<file path="src/rtl/div_pkg.sv">
// Shared constants and state encoding for the shared-divider controller.
package div_pkg;

    localparam int DATA_W = 16;

    localparam logic [1:0] ST_OK = 2'b00;
    localparam logic [1:0] ST_DZ = 2'b01;
    localparam logic [1:0] ST_TO = 2'b10;

    localparam logic [DATA_W-1:0] DZ_POS = 16'h7FFF;
    localparam logic [DATA_W-1:0] DZ_NEG = 16'h8000;

    typedef enum logic [1:0] {
        S_IDLE  = 2'd0,
        S_ISSUE = 2'd1,
        S_WAIT  = 2'd2,
        S_RESP  = 2'd3
    } state_t;

endpackage

</file>
<file path="src/rtl/rr_arbiter.sv">
// Combinational round-robin arbiter: searches last+1, last+2, ... modulo N.
module rr_arbiter #(
    parameter int N    = 4,
    parameter int ID_W = 2
) (
    input  logic [N-1:0]    req,
    input  logic [ID_W-1:0] last,
    output logic [N-1:0]    grant,
    output logic [ID_W-1:0] grant_idx,
    output logic            any
);

    logic [ID_W-1:0] w_shift;
    logic [N-1:0]    w_rot;
    logic [N-1:0]    w_first;

    // Rotate so the highest-priority requester sits at bit 0, pick lowest, rotate back.
    assign w_shift = (last == ID_W'(N - 1)) ? '0 : last + 1'b1;
    assign w_rot   = N'({req, req} >> w_shift);

    genvar gi, gb;
    generate
        for (gi = 0; gi < N; gi++) begin : g_first
            if (gi == 0) begin : g_lsb
                assign w_first[gi] = w_rot[gi];
            end else begin : g_rest
                assign w_first[gi] = w_rot[gi] & ~(|w_rot[gi-1:0]);
            end
        end
    endgenerate

    assign grant = N'(({w_first, w_first} << w_shift) >> N);
    assign any   = |req;

    generate
        for (gb = 0; gb < ID_W; gb++) begin : g_enc
            logic [N-1:0] w_mask;
            for (gi = 0; gi < N; gi++) begin : g_mask
                assign w_mask[gi] = 1'(gi >> gb);
            end
            assign grant_idx[gb] = |(grant & w_mask);
        end
    endgenerate

endmodule

</file>
<file path="src/rtl/div_share_ctrl.sv">
// Shares one sequential divider among N requesters with round-robin arbitration,
// divide-by-zero short-circuit and a watchdog on divider completion.
module div_share_ctrl
    import div_pkg::*;
#(
    parameter int N       = 4,
    parameter int ID_W    = 2,
    parameter int TIMEOUT = 32
) (
    input  logic                  clk,
    input  logic                  reset,
    input  logic [N-1:0]          req_valid,
    output logic [N-1:0]          req_ready,
    input  logic [N*DATA_W-1:0]   req_num,
    input  logic [N*DATA_W-1:0]   req_den,
    output logic                  resp_valid,
    input  logic                  resp_ready,
    output logic [ID_W-1:0]       resp_id,
    output logic [DATA_W-1:0]     resp_quotient,
    output logic [1:0]            resp_status,
    output logic                  div_start,
    output logic [DATA_W-1:0]     div_numerator,
    output logic [DATA_W-1:0]     div_denominator,
    input  logic [DATA_W-1:0]     div_quotient,
    input  logic                  div_done
);

    localparam int CNT_W = $clog2(TIMEOUT + 1);

    logic [DATA_W-1:0] w_num_arr [N];
    logic [DATA_W-1:0] w_den_arr [N];
    logic [N-1:0]      w_grant;
    logic [ID_W-1:0]   w_gidx;
    logic              w_any;
    logic [DATA_W-1:0] w_num;
    logic [DATA_W-1:0] w_den;

    state_t            r_state;
    logic [ID_W-1:0]   r_last;
    logic [ID_W-1:0]   r_id;
    logic [DATA_W-1:0] r_quot;
    logic [1:0]        r_status;
    logic              r_resp_valid;
    logic              r_div_start;
    logic [DATA_W-1:0] r_div_num;
    logic [DATA_W-1:0] r_div_den;
    logic [CNT_W-1:0]  r_cnt;

    genvar gi;
    generate
        for (gi = 0; gi < N; gi++) begin : g_unpack
            assign w_num_arr[gi] = req_num[gi*DATA_W +: DATA_W];
            assign w_den_arr[gi] = req_den[gi*DATA_W +: DATA_W];
        end
    endgenerate

    rr_arbiter #(
        .N    (N),
        .ID_W (ID_W)
    ) u_arb (
        .req       (req_valid),
        .last      (r_last),
        .grant     (w_grant),
        .grant_idx (w_gidx),
        .any       (w_any)
    );

    assign w_num = w_num_arr[w_gidx];
    assign w_den = w_den_arr[w_gidx];

    // Accept strobe is combinational so the transfer completes in the grant cycle.
    assign req_ready = (r_state == S_IDLE && !reset) ? w_grant : '0;

    always_ff @(posedge clk or posedge reset) begin
        if (reset) begin
            r_state      <= S_IDLE;
            r_last       <= ID_W'(N - 1);
            r_id         <= '0;
            r_quot       <= '0;
            r_status     <= ST_OK;
            r_resp_valid <= 1'b0;
            r_div_start  <= 1'b0;
            r_div_num    <= '0;
            r_div_den    <= '0;
            r_cnt        <= '0;
        end else begin
            case (r_state)
                S_IDLE: begin
                    if (w_any) begin
                        r_id <= w_gidx;
                        if (w_den == '0) begin
                            r_quot       <= w_num[DATA_W-1] ? DZ_NEG : DZ_POS;
                            r_status     <= ST_DZ;
                            r_resp_valid <= 1'b1;
                            r_state      <= S_RESP;
                        end else begin
                            r_div_num   <= w_num;
                            r_div_den   <= w_den;
                            r_div_start <= 1'b1;
                            r_state     <= S_ISSUE;
                        end
                    end
                end
                S_ISSUE: begin
                    r_div_start <= 1'b0;
                    r_cnt       <= '0;
                    r_state     <= S_WAIT;
                end
                S_WAIT: begin
                    // A done arriving on the timeout cycle still counts as success.
                    if (div_done) begin
                        r_quot       <= div_quotient;
                        r_status     <= ST_OK;
                        r_resp_valid <= 1'b1;
                        r_state      <= S_RESP;
                    end else if (r_cnt == CNT_W'(TIMEOUT - 1)) begin
                        r_quot       <= '0;
                        r_status     <= ST_TO;
                        r_resp_valid <= 1'b1;
                        r_state      <= S_RESP;
                    end else begin
                        r_cnt <= r_cnt + 1'b1;
                    end
                end
                S_RESP: begin
                    if (resp_ready) begin
                        r_resp_valid <= 1'b0;
                        r_last       <= r_id;
                        r_state      <= S_IDLE;
                    end
                end
                default: r_state <= S_IDLE;
            endcase
        end
    end

    assign resp_valid      = r_resp_valid;
    assign resp_id         = r_id;
    assign resp_quotient   = r_quot;
    assign resp_status     = r_status;
    assign div_start       = r_div_start;
    assign div_numerator   = r_div_num;
    assign div_denominator = r_div_den;

endmodule

</file>
<file path="config.mk">
export PLATFORM = asap7
export DESIGN_NAME = div_share_ctrl
export DESIGN_NICKNAME = d
export VERILOG_FILES = /design/src/rtl/div_pkg.sv /design/src/rtl/rr_arbiter.sv /design/src/rtl/div_share_ctrl.sv
export SDC_FILE = /design/constraint.sdc
export NUM_CORES = 1
export LEC_CHECK = 0
export BUFFER_PORTS_ARGS = -buffer_cell BUFx2_ASAP7_75t_R
export CAP_MARGIN = 20
export CORE_MARGIN = 1.5
export CORE_UTILIZATION = 35
export CORNER = BC
export CTS_BUF_LIST = BUFx2_ASAP7_75t_R BUFx4_ASAP7_75t_R BUFx8_ASAP7_75t_R
export DETAILED_ROUTE_END_ITERATION = 10
export PLACE_DENSITY = 0.58
export SYNTH_ARGS = -nofsm -noshare
export SYNTH_HDL_FRONTEND = slang
export SYNTH_SLANG_ARGS = --single-unit
</file>
<file path="constraint.sdc">
# times in ps, capacitances in fF
create_clock -name clk -period 570 [get_ports clk]
set_clock_uncertainty 15 [all_clocks]
set_input_delay 114 -clock clk [delete_from_list [all_inputs] [get_ports clk]]
set_output_delay 114 -clock clk [all_outputs]
set_load 1 [all_outputs]
</file>
# [After elaboration in Yosys (flattened, before gate mapping)]
# Index checks and enable logic that the tools add are counted.
[word_totals] word_cells=93 output_inout_bits=58 register_bits=64
[classes] reduce_logical=21 eq_ne=12 addsub=2 n_mux=37 magnitude_cmp=1 bitwise=8 shifts=2
[op_table] op="$mux W16" n=9
[op_table] op="$bmux W16 S2" n=2
[op_table] op="$pmux W16 S2" n=1
[op_table] op="$mux W2" n=10
[op_table] op="$logic_not A16 Y1" n=1
[op_table] op="$mux W6" n=2
[op_table] op="$pmux W6 S2" n=1
[op_table] op="$reduce_and A3 Y1" n=4
[op_table] op="$ne A2 B2 Y1 const B" n=4
[op_table] op="$pmux W2 S4" n=1
[op_table] op="$shl A8 B2 Y8" n=1
[op_table] op="$shr A8 B2 Y4" n=1
[op_table] op="$mux W1" n=7
[op_table] op="$add A6 B1 Y6 const B" n=1
[op_table] op="$eq A2 B2 Y1 const B" n=3
[op_table] op="$eq A6 B5 Y1 const B" n=1
[op_table] op="$reduce_bool A2 Y1" n=3
[op_table] op="$reduce_or A2 Y1" n=3
[op_table] op="$reduce_and A5 Y1" n=1
[op_table] op="$mux W4" n=1
[op_table] op="$ne A2 B1 Y1 const B" n=2
[op_table] op="$not A1 Y1" n=4
[op_table] op="$pmux W2 S2" n=1
[op_table] op="$reduce_and A2 Y1" n=2
[op_table] op="15 further kinds" n=17

# [Longest topological paths before layout]
# Gate-level depths: netlist (run 1).
[logic_depth] depth_word=16 depth_mapped=13 depth_no_buf=8

# [Hierarchy]
# From an unflattened synthesis (run 1), not the netlist that was laid out.
[unflattened] cells_unflattened=646 hier_area_um2=89.128
[by_module_without_submodules] module="div_share_ctrl" area_each_um2=85.832 n_inst=1 cells_each=613
[by_module_without_submodules] module="rr_arbiter" area_each_um2=3.295 n_inst=1 cells_each=33

# [Least setup slack after synthesis (run 1)]
# No wires, ideal clock.
[synth_timing] path_kind="input -> register" start="in req_valid[1]" end="reg r_state[1]" path_buffers=4 cell_stages=12 setup_time_ps=14.8 t_arrival_ps=338.8 required_ps=540.2 setup_slack_ps=201.4 path_cell_list="BUFx6f > NAND2x2 > OA211x2 > OA21x2 > BUFx6f > AO221x1 > AOI22x1 > AND4x1 > BUFx6f > AO21x2 > BUFx6f > AND3x2"
[synth_between] elab_chain_cells=14
[synth_rtl] element="from (decl)" line_no="div_share_ctrl.sv:12" text="input logic [N-1:0] req_valid,"
[synth_rtl] element="$shr A8 B2 Y4" line_no="rr_arbiter.sv:19" text="assign w_rot = N'({req, req} >> w_shift);"
[synth_rtl] element="$reduce_or A3 Y1 / $reduce_or A2 Y1 (equally long branches)" line_no="rr_arbiter.sv:27" text="assign w_first[gi] = w_rot[gi] & ~(|w_rot[gi-1:0]);"
[synth_rtl] element="$not A1 Y1" line_no="rr_arbiter.sv:27"
[synth_rtl] element="$and A1 B1 Y1" line_no="rr_arbiter.sv:27"
[synth_rtl] element="$shl A8 B2 Y8" line_no="rr_arbiter.sv:32" text="assign grant = N'(({w_first, w_first} << w_shift) >> N);"
[synth_rtl] element="$reduce_or A2 Y1" line_no="rr_arbiter.sv:41" text="assign grant_idx[gb] = |(grant & w_mask);"
[synth_rtl] element="$not A2 Y3 (implied by the code)" line_no="div_share_ctrl.sv:69" text="assign w_den = w_den_arr[w_gidx];"
[synth_rtl] element="$bmux W16 S2" line_no="div_share_ctrl.sv:69"
[synth_rtl] element="$mux W16 (implied by the code) (2 in a row)" line_no="div_share_ctrl.sv:69"
[synth_rtl] element="$logic_not A16 Y1" line_no="div_share_ctrl.sv:91" text="if (w_den == '0) begin"
[synth_rtl] element="$mux W2" line_no="div_share_ctrl.sv:91"
[synth_rtl] element="$mux W2" line_no="div_share_ctrl.sv:89" text="if (w_any) begin"
[synth_rtl] element="$pmux W2 S4" line_no="div_share_ctrl.sv:87" text="case (r_state)"
[synth_rtl] element="to (signal assigned)" line_no="div_share_ctrl.sv:95" text="r_state <= S_RESP;"
[synth_rtl] element="to (signal assigned)" line_no="div_share_ctrl.sv:100" text="r_state <= S_ISSUE;"
[synth_rtl] element="to (signal assigned)" line_no="div_share_ctrl.sv:107" text="r_state <= S_WAIT;"
[synth_rtl] element="to (decl)" line_no="div_share_ctrl.sv:38" text="state_t r_state;"
# Parallel ways exist; a longest one is shown, timed or not. The select of a mux whose other input is x is not followed.
# A chain may end at the register's enable or synchronous reset.

# [Worst setup path after layout (run 1)]
[layout_timing] start="in req_valid[3]" end="reg r_div_start, in the netlist div_start"
[layout_between] elab_chain_cells=13
[layout_rtl] element="$shr A8 B2 Y4" line_no="rr_arbiter.sv:19"
[layout_rtl] element="$reduce_or A3 Y1 / $reduce_or A2 Y1 (equally long branches)" line_no="rr_arbiter.sv:27"
[layout_rtl] element="$not A1 Y1" line_no="rr_arbiter.sv:27"
[layout_rtl] element="$and A1 B1 Y1" line_no="rr_arbiter.sv:27"
[layout_rtl] element="$shl A8 B2 Y8" line_no="rr_arbiter.sv:32"
[layout_rtl] element="$reduce_or A2 Y1" line_no="rr_arbiter.sv:41"
[layout_rtl] element="$not A2 Y3 (implied by the code)" line_no="div_share_ctrl.sv:69"
[layout_rtl] element="$bmux W16 S2" line_no="div_share_ctrl.sv:69"
[layout_rtl] element="$mux W16 (implied by the code) (2 in a row)" line_no="div_share_ctrl.sv:69"
[layout_rtl] element="$logic_not A16 Y1" line_no="div_share_ctrl.sv:91"
[layout_rtl] element="$ne A2 B2 Y1 (no line)"
[layout_rtl] element="$reduce_and A3 Y1 (no line) *"
[layout_rtl] element="to (signal assigned)" line_no="div_share_ctrl.sv:82" text="r_div_start <= 1'b0;"
[layout_rtl] element="to (signal assigned)" line_no="div_share_ctrl.sv:99" text="r_div_start <= 1'b1;"
[layout_rtl] element="to (signal assigned)" line_no="div_share_ctrl.sv:105" text="r_div_start <= 1'b0;"
[layout_rtl] element="to (decl)" line_no="div_share_ctrl.sv:44" text="logic r_div_start;"
# Every way passes the cells marked *; elsewhere a longest branch is shown, timed or not. The select of a mux whose other input is x is not followed.

==> results of run 1 <==
[cell usage in the layout, fill, tap and decap left out, types with 32 or more instances in the layout]
cell type / n
AOI221x1: 32
AND2x2: 49
INVx1: 67
DFFASRHQNx1: 64
AO221x1: 48
AOI211x1: 33
TIEHIx1: 64
BUFx2: 209
AND3x1: 55
AOI21x1: 36
[state kept, by name (all words and copies together) (netlist names)]
name and cells:
div_denominator 16, div_numerator 16, resp_quotient 16, r_cnt 6, r_last 2, r_state 2, resp_id 2, resp_status 2
div_start 1, resp_valid 1
[cell families after synthesis]
family	share of synthesized area [%]
and+or+nand+nor	16.4
other	0.0563
AOI/OAI and AO/OA	40.8
DFF	31.2
buffers and inverters	11.5
[worst max-delay path by stage]
stage | end | slack [ps] | cells past startpoint | from
after global routing | div_start | 122 | 10 | req_valid[3]
after floorplan | r_state[1] | 201 | 12 | req_valid[1]
after CTS | div_start | 137 | 10 | req_valid[3]
after global placement | div_start | 97 | 10 | req_valid[3]
final | div_start | 128 | 10 | req_valid[3]
after detailed placement | div_start | 88 | 10 | req_valid[3]
[power by group]
| part | switching (mW) | internal, mW |
|---|---|---|
| Clock | 0.0679 | 0.0524 |
| Combinational | 0.424 | 0.370 |
| Sequential | 0.0975 | 0.298 |
| Total | 0.589 | 0.720 |
[worst max-delay path, cell delays in order]
cell	delay (ps)
BUFx2	17
OR2x2	47
AND2x4	35
NAND2x2	55
AO221x1	40
AOI22x1	13
AND4x1	31
AO21x1	23
BUFx3	40
NAND2x1	23
[routing by layer]
metal  vias up  global-route usage [%]  share of wire (%)
M3         462                    14.0                 43
M5           0                    2.39                4.0
M2        3509                    18.9                 40
M4          86                    4.02                 12
M6           0                       0                  0
M1        2473                       -                  -
M7           -                       0                  0
[layout make-up]
type | count | area (um^2) | area share [%]
clock inverters | 6 | 0.525 | 0.550
clock buffers | 10 | 1.09 | 1.15
repair buffers | 219 | 16.1 | 16.9
flip-flops and latches | 64 | 24.3 | 25.4
inverters | 70 | 3.11 | 3.25
multi-input cells | 367 | 44.4 | 46.5
well taps | 108 | 3.15 | 3.30
tie cells | 64 | 2.80 | 2.93
[per-stage QoR]
stage	util [%]	setup slack (ps)	hold WS (ps)	cells	power [mW]
after floorplan	-	201	23.0	626	1.07
after global placement	43.4	96.7	24.6	892	1.19
after detailed placement	43.4	87.7	24.4	892	1.20
after CTS	44.1	137	24.5	908	1.32
after global routing	44.1	122	25.0	908	1.37
final	44.1	128	24.3	908	1.31
==> results.cfg, run 1 <==
[logic_synthesis]
seq_area_frac_synth_pct = 31.2
syn_area_um2 = 77.6
synth_top_area_cell = DFFASRHQNx1
async_flop_share_pct = 100
yosysTopAreaCellShare_pct = 31.2
synth-seq-cells = 64
yosysMostFrequentCell = INVx1
synth_common_cells = 68 x INVx1, 64 x DFFASRHQNx1, 55 x AND3x1, 49 x AND2x2, 48 x AO221x1
yosysWarningCount = 1
ys.flop_type = DFFASRHQNx1
syn_avg_cell_area_um2 = 0.138
yosys.cell_types.count = 33
yosys-top-cells-area = DFFASRHQNx1 31%, AO221x1 9.0%, AOI221x1 8.4%
synthCells = 563

[timing]
tightest_slew_ps = 234
timing.fmax_mhz = 2260
fin_tns_setup_ps = 0
fin_crit_ps = 442
setup_viol = 0
hold_viol = 0
period_share_pct = 77.6
slew_headroom_pct = 27.0
rsz0062_at_grt = false
maxSlewViolCount = 0

[routing]
drt-initial-drc-count = 227
drt-total-wl_um = 2160
wl_per_cell_um = 2.37
drc = 0
m2Wirelength_um = 865
drt_first_pass_iters = 5
viasPerCell = 7.19
route.m4.wl_um = 268
ant_nets = 0
routed-wl-m3_um = 934
via_count = 6530

[critical_path]
required_ps = 585
reg2regPathDepth = 9
cp_max_fo = 50
worstSetupEndpointType = register
critPathKind = in2reg
start_kind = input pin
r2r_end = resp_valid
reg2reg_from = r_last[0]
reg2reg_slack_ps = 149
arrival_ps = 458

[cts]
clockRootBuffer = BUFx4
clkTransAtPathRegs_ps = 17
clockBufferDepth = 2
cts_buffers = 9
clock_sinks = 64
htreeDepth = 3
cts_setup_buffers = 0
cts_tree = done
clk_latency_ps = 46
cts_resized = 0
hold_buffers = 0

[place]
portBuffers = 209
place.gp.congestion = 0.571
placed_area_um2 = 93.9
dp_hpwl_um = 1720

[worst_hold_path]
hold_depth = 1
holdPathEnd = r_cnt[3]
hold_start = r_cnt[3]
hp-class = reg2reg

[finish]
drive_above_1_share_pct = 41.3
nets = 947
antenna_cells = 0
nFillCells = 1119
area_growth_pct = 23.0
final_cell_area_um2 = 95.5

[floorplanning]
coreArea_um2 = 217
ios = 210
start_util_pct = 35.9
die_x_um = 17.9
die_h_um = 17.9
die-area_um2 = 320
num_rows = 54

[grt]
grt_max_degree = 65
track_usage_pct = 7.97
first_global_vias = 6104
grt_overflow = 0
grt_pass1_wl_um = 3360

[power]
p_leak_nw = 43.3
p_per_area_nw_per_um2 = 13700
ir_drop_mv = 3.69

[status]
status = complete, no violations

[job]
cap_violations = 0
Power figures use the tool's default switching activity.
==> inputs of run 2 (changes only) <==
--- a/config.mk
+++ b/config.mk
@@ -12,7 +12,7 @@
 export CORNER = BC
 export CTS_BUF_LIST = BUFx2_ASAP7_75t_R BUFx4_ASAP7_75t_R BUFx8_ASAP7_75t_R
 export DETAILED_ROUTE_END_ITERATION = 10
-export PLACE_DENSITY = 0.58
+export PLACE_DENSITY = 0.6
 export SYNTH_ARGS = -nofsm -noshare
 export SYNTH_HDL_FRONTEND = slang
 export SYNTH_SLANG_ARGS = --single-unit
==> constraint.sdc (replaced) <==
# times in ps, capacitances in fF
create_clock -name clk -period 400 [get_ports clk]
set_clock_uncertainty 15 [all_clocks]
set_input_delay 80 -clock clk [delete_from_list [all_inputs] [get_ports clk]]
set_output_delay 80 -clock clk [all_outputs]
set_load 1 [all_outputs]
==> run 2 against run 1 <==
- utilization is 0.40 points higher
- largest cell class unchanged
- non-clock buffer count rose by 9
- register-to-register slack lost 110 ps
- largest power group unchanged
==> results.cfg, run 2 (synthesis results as in run 1) <==
[status]
status = complete, no violations

[power]
p_per_area_nw_per_um2 = 19400
power.total_mw = 1.86
switching_power_mw = 0.837
seqPwrFrac_pct = 29.0
power.internal_mw = 1.03
ir_drop_mv = 4.17
p_comb_share_pct = 62.6
p_leak_nw = 44.3
switching_share_pct = 44.9
p_clk_share_pct = 8.4

[cts]
clkTransAtPathRegs_ps = 17
cts_buffers = 9
cts_resized = 0
clockBufferDepth = 2
cts_tree = done
clockRootBuffer = BUFx4
hold_buffers = 0
cts_setup_buffers = 0
htreeDepth = 3
clk_latency_ps = 46
clock_sinks = 64

[grt]
track_usage_pct = 8.04
grt_overflow = 0
first_global_vias = 6073
grt_pass1_wl_um = 3360
grt_max_degree = 50

[critical_path]
reg2regPathDepth = 9
reg2reg_slack_ps = 39
crit_family = simple AND/OR/NAND/NOR gates
arrival_ps = 384
cp.depth = 9
cp-startpoint = r_last[0]
r2r_end = resp_quotient[14]
path_cells = NAND3x1, AND2x4, NAND2x2, AO221x1, AOI22x1, AND4x1, BUFx6f, NAND2x2, AOI221x1
start_kind = register
reg2reg_from = r_last[0]
endpoint = resp_quotient[14]
crit_top_cell = NAND2x2
critPathKind = reg2reg
cp_max_fo = 40
crit_buf_inv = 1
required_ps = 422
cpMaxStageDelayCell = DFFASRHQNx1
crit_path_max_incr_delay_ps = 70
worstSetupEndpointType = register

[place]
pre_cts_ws_ps = 12.3
portBuffers = 209
post-place-cells = 901
place.gp.congestion = 0.570
dp_hpwl_um = 1730

[finish]
layout_commonest_cell = BUFx2
nets = 956
final_cells = 917
mostFrequentLayoutCells = 210 x BUFx2, 67 x INVx1, 64 x DFFASRHQNx1, 64 x TIEHIx1, 55 x AND3x1
drive_above_1_share_pct = 41.9
antenna_cells = 0
post-route-util_pct = 44.5
area_growth_pct = 24.1
nFillCells = 1141

[timing]
hold_viol = 0
fin_crit_ps = 361
tightest_slew_ps = 119
slew_headroom_pct = 62.8
period_share_pct = 90.3
maxSlewViolCount = 0
setup_viol = 0
setup_slack_ps = 38.6
fin_tns_setup_ps = 0
rsz0062_at_grt = false
timing.fmax_mhz = 2770

[routing]
via_count = 6590
viasPerCell = 7.19
ant_nets = 0
drt-total-wl_um = 2170
drt-initial-drc-count = 298
drc = 0
wl_per_cell_um = 2.36
drt_first_pass_iters = 4

[worst_hold_path]
hp-class = reg2reg

[floorplanning]
num_rows = 54
die-area_um2 = 320
ios = 210
coreArea_um2 = 217
die_h_um = 17.9
start_util_pct = 35.9
die_x_um = 17.9

[job]
cap_violations = 0
run 2: layer usage:
| layer | track usage, % | part of all wire (%) | wire length (um) | up-vias |
|---|---|---|---|---|
| M6 | 0 | 0 | 0 | 0 |
| M4 | 4.93 | 15 | 333 | 84 |
| M2 | 19.3 | 40 | 862 | 3521 |
| M1 | - | - | - | 2491 |
| M5 | 2.45 | 4.0 | 86 | 0 |
| M3 | 13.3 | 41 | 882 | 494 |
| M7 | 0 | 0 | 0 | - |
run 2: power by group through the flow:
stage	clock network [mW]	registers [mW]	logic, mW
floorplan	0	0.513	1.01
global placement	0	0.548	1.17
detailed placement	0	0.548	1.18
CTS	0.159	0.541	1.18
global route	0.166	0.550	1.24
finish	0.157	0.540	1.17
run 2: worst min path at each step:
stage / startpoint / end / slack, ps / cells past startpoint
after floorplan: r_cnt[3] / r_cnt[3] / 23 / 1
final: div_denominator[6] / div_denominator[6] / 24 / 1
after detailed placement: div_numerator[13] / div_numerator[13] / 25 / 1
after global routing: div_numerator[13] / div_numerator[13] / 26 / 1
after CTS: div_numerator[13] / div_numerator[13] / 25 / 1
after global placement: div_numerator[13] / div_numerator[13] / 24 / 1
run 2: through the flow:
stage / instance area (um^2) / hold WS [ps]
floorplan: 80.4 / 23.0
global placement: 94.9 / 24.3
detailed placement: 94.9 / 24.7
CTS: 96.4 / 24.8
global route: 96.4 / 25.6
finish: 96.4 / 24.4
run 2: cell type report:
cell class	count	area (um^2)	share of cell area, %
Clock inverter	6	0.423	0.439
Sequential cell	64	24.3	25.2
Tap cell	108	3.15	3.27
Timing Repair Buffer	228	17.2	17.8
Clock buffer	10	0.991	1.03
Tie cell	64	2.80	2.91
Multi-Input combinational cell	367	44.4	46.1
Inverter	70	3.11	3.22
==> inputs of run 3 (changes only) <==
--- a/config.mk
+++ b/config.mk
@@ -10,9 +10,8 @@
 export CORE_MARGIN = 1.5
 export CORE_UTILIZATION = 35
 export CORNER = BC
-export CTS_BUF_LIST = BUFx2_ASAP7_75t_R BUFx4_ASAP7_75t_R BUFx8_ASAP7_75t_R
 export DETAILED_ROUTE_END_ITERATION = 10
-export PLACE_DENSITY = 0.6
+export PLACE_DENSITY = 0.58
 export SYNTH_ARGS = -nofsm -noshare
 export SYNTH_HDL_FRONTEND = slang
 export SYNTH_SLANG_ARGS = --single-unit
==> constraint.sdc (replaced) <==
# times in ps, capacitances in fF
create_clock -name clk -period 450 [get_ports clk]
set_clock_uncertainty 15 [all_clocks]
set_input_delay 90 -clock clk [delete_from_list [all_inputs] [get_ports clk]]
set_output_delay 90 -clock clk [all_outputs]
set_load 1 [all_outputs]
==> run 3 against run 2 <==
- setup slack improved by 36 ps
- global-route usage is 0.20 points lower
- via count increased by 0.30%
- first-iteration DRC count down 37%
- register-to-register slack better by 36 ps
- sequential share of layout area is essentially flat
==> results.cfg, run 3 (synthesis results as in run 1) <==
[status]
status = complete, no violations

[cts]
htreeDepth = 3
clkTransAtPathRegs_ps = 18
clock_sinks = 64
cts_tree = done
clockRootBuffer = BUFx4
hold_buffers = 0
cts_buffers = 9
clk_latency_ps = 46
cts_resized = 0
cts_setup_buffers = 0
clockBufferDepth = 2

[finish]
post-route-util_pct = 44.5
mostFrequentLayoutCells = 209 x BUFx2, 67 x INVx1, 64 x DFFASRHQNx1, 64 x TIEHIx1, 55 x AND3x1
area_growth_pct = 24.2
antenna_cells = 0
layout_commonest_cell = BUFx2
nets = 953
drive_above_1_share_pct = 41.6

[timing]
setup_viol = 0
tightest_slew_ps = 121
fin_crit_ps = 376
fin_tns_setup_ps = 0
timing.fmax_mhz = 2660
rsz0062_at_grt = false
slew_headroom_pct = 62.3
maxSlewViolCount = 0
period_share_pct = 83.5
whs_ps = 24.4
hold_viol = 0

[grt]
grt_pass1_wl_um = 3290
track_usage_pct = 7.85
grt_max_degree = 50
first_global_vias = 6083
grt_overflow = 0

[place]
portBuffers = 209
dp_hpwl_um = 1730
place.gp.congestion = 0.581

[floorplanning]
die-area_um2 = 320
coreArea_um2 = 217
num_rows = 54
start_util_pct = 35.9
die_x_um = 17.9
die_h_um = 17.9
ios = 210

[routing]
via_count = 6610
ant_nets = 0
wl_per_cell_um = 2.35
drt-total-wl_um = 2150
drt-initial-drc-count = 187
drc = 0
drt_first_pass_iters = 4
viasPerCell = 7.24

[worst_hold_path]
hp-class = reg2reg

[power]
ir_drop_mv = 5.03
p_leak_nw = 44.2
p_per_area_nw_per_um2 = 17600
power.total_mw = 1.70

[critical_path]
arrival_ps = 392
cp_max_fo = 49
start_kind = register
required_ps = 466
worstSetupEndpointType = register
critPathKind = reg2reg

[job]
cap_violations = 0
[run 3: area by class of cell]
| type | count | area (um^2) |
|---|---|---|
| fillers | 1143 | 120 |
| multi-input cells | 367 | 44.4 |
| flip-flops and latches | 64 | 24.3 |
| repair buffers | 225 | 16.7 |
| well taps | 108 | 3.15 |
| inverters | 70 | 3.11 |
| tie cells | 64 | 2.80 |
| clock buffers | 14 | 1.91 |
| clock inverters | 1 | 0.0729 |
[run 3: critical path, cell delays in order, from the launching register on]
cell and delay (ps):
DFFASRHQNx1 69, AO221x1 40, BUFx3 34, AO221x1 39, AOI22x1 12, AND4x1 42
BUFx3 36, NAND2x2 33, AOI221x1 17
[run 3: through the flow]
step                cells  setup slack, ps  area (um^2)
global route          913             62.3         96.4
CTS                   913             79.8         96.4
detailed placement    898             33.7         94.4
floorplan             626              105         80.4
global placement      898             41.1         94.4
finish                913             74.2         96.4
[run 3: routing by layer]
layer,global-route usage [%],up-vias,wire [um]
M7,0,-,0
M6,0,0,0
M5,2.31,0,90
M4,4.27,99,304
M3,14.0,487,935
M2,18.2,3540,818
M1,-,2484,-
[run 3: worst paths after layout]
kind | from | endpoint | slack [ps] | depth (start not counted)
max in group asynchronous | reset | div_numerator[0] | 279 | 3
min in group asynchronous | reset | resp_id[0] | 50 | 2
worst min-delay path | div_denominator[11] | div_denominator[11] | 24 | 1
worst min register to register | div_denominator[11] | div_denominator[11] | 24 | 1
worst max register to register | r_last[0] | resp_quotient[8] | 74 | 8
worst max-delay path | r_last[0] | resp_quotient[8] | 74 | 8
[run 3: power by group]
group / switching, mW / total (mW) / internal [mW]
logic: 0.560 / 1.03 / 0.474
registers: 0.102 / 0.479 / 0.377
clock network: 0.0769 / 0.185 / 0.108
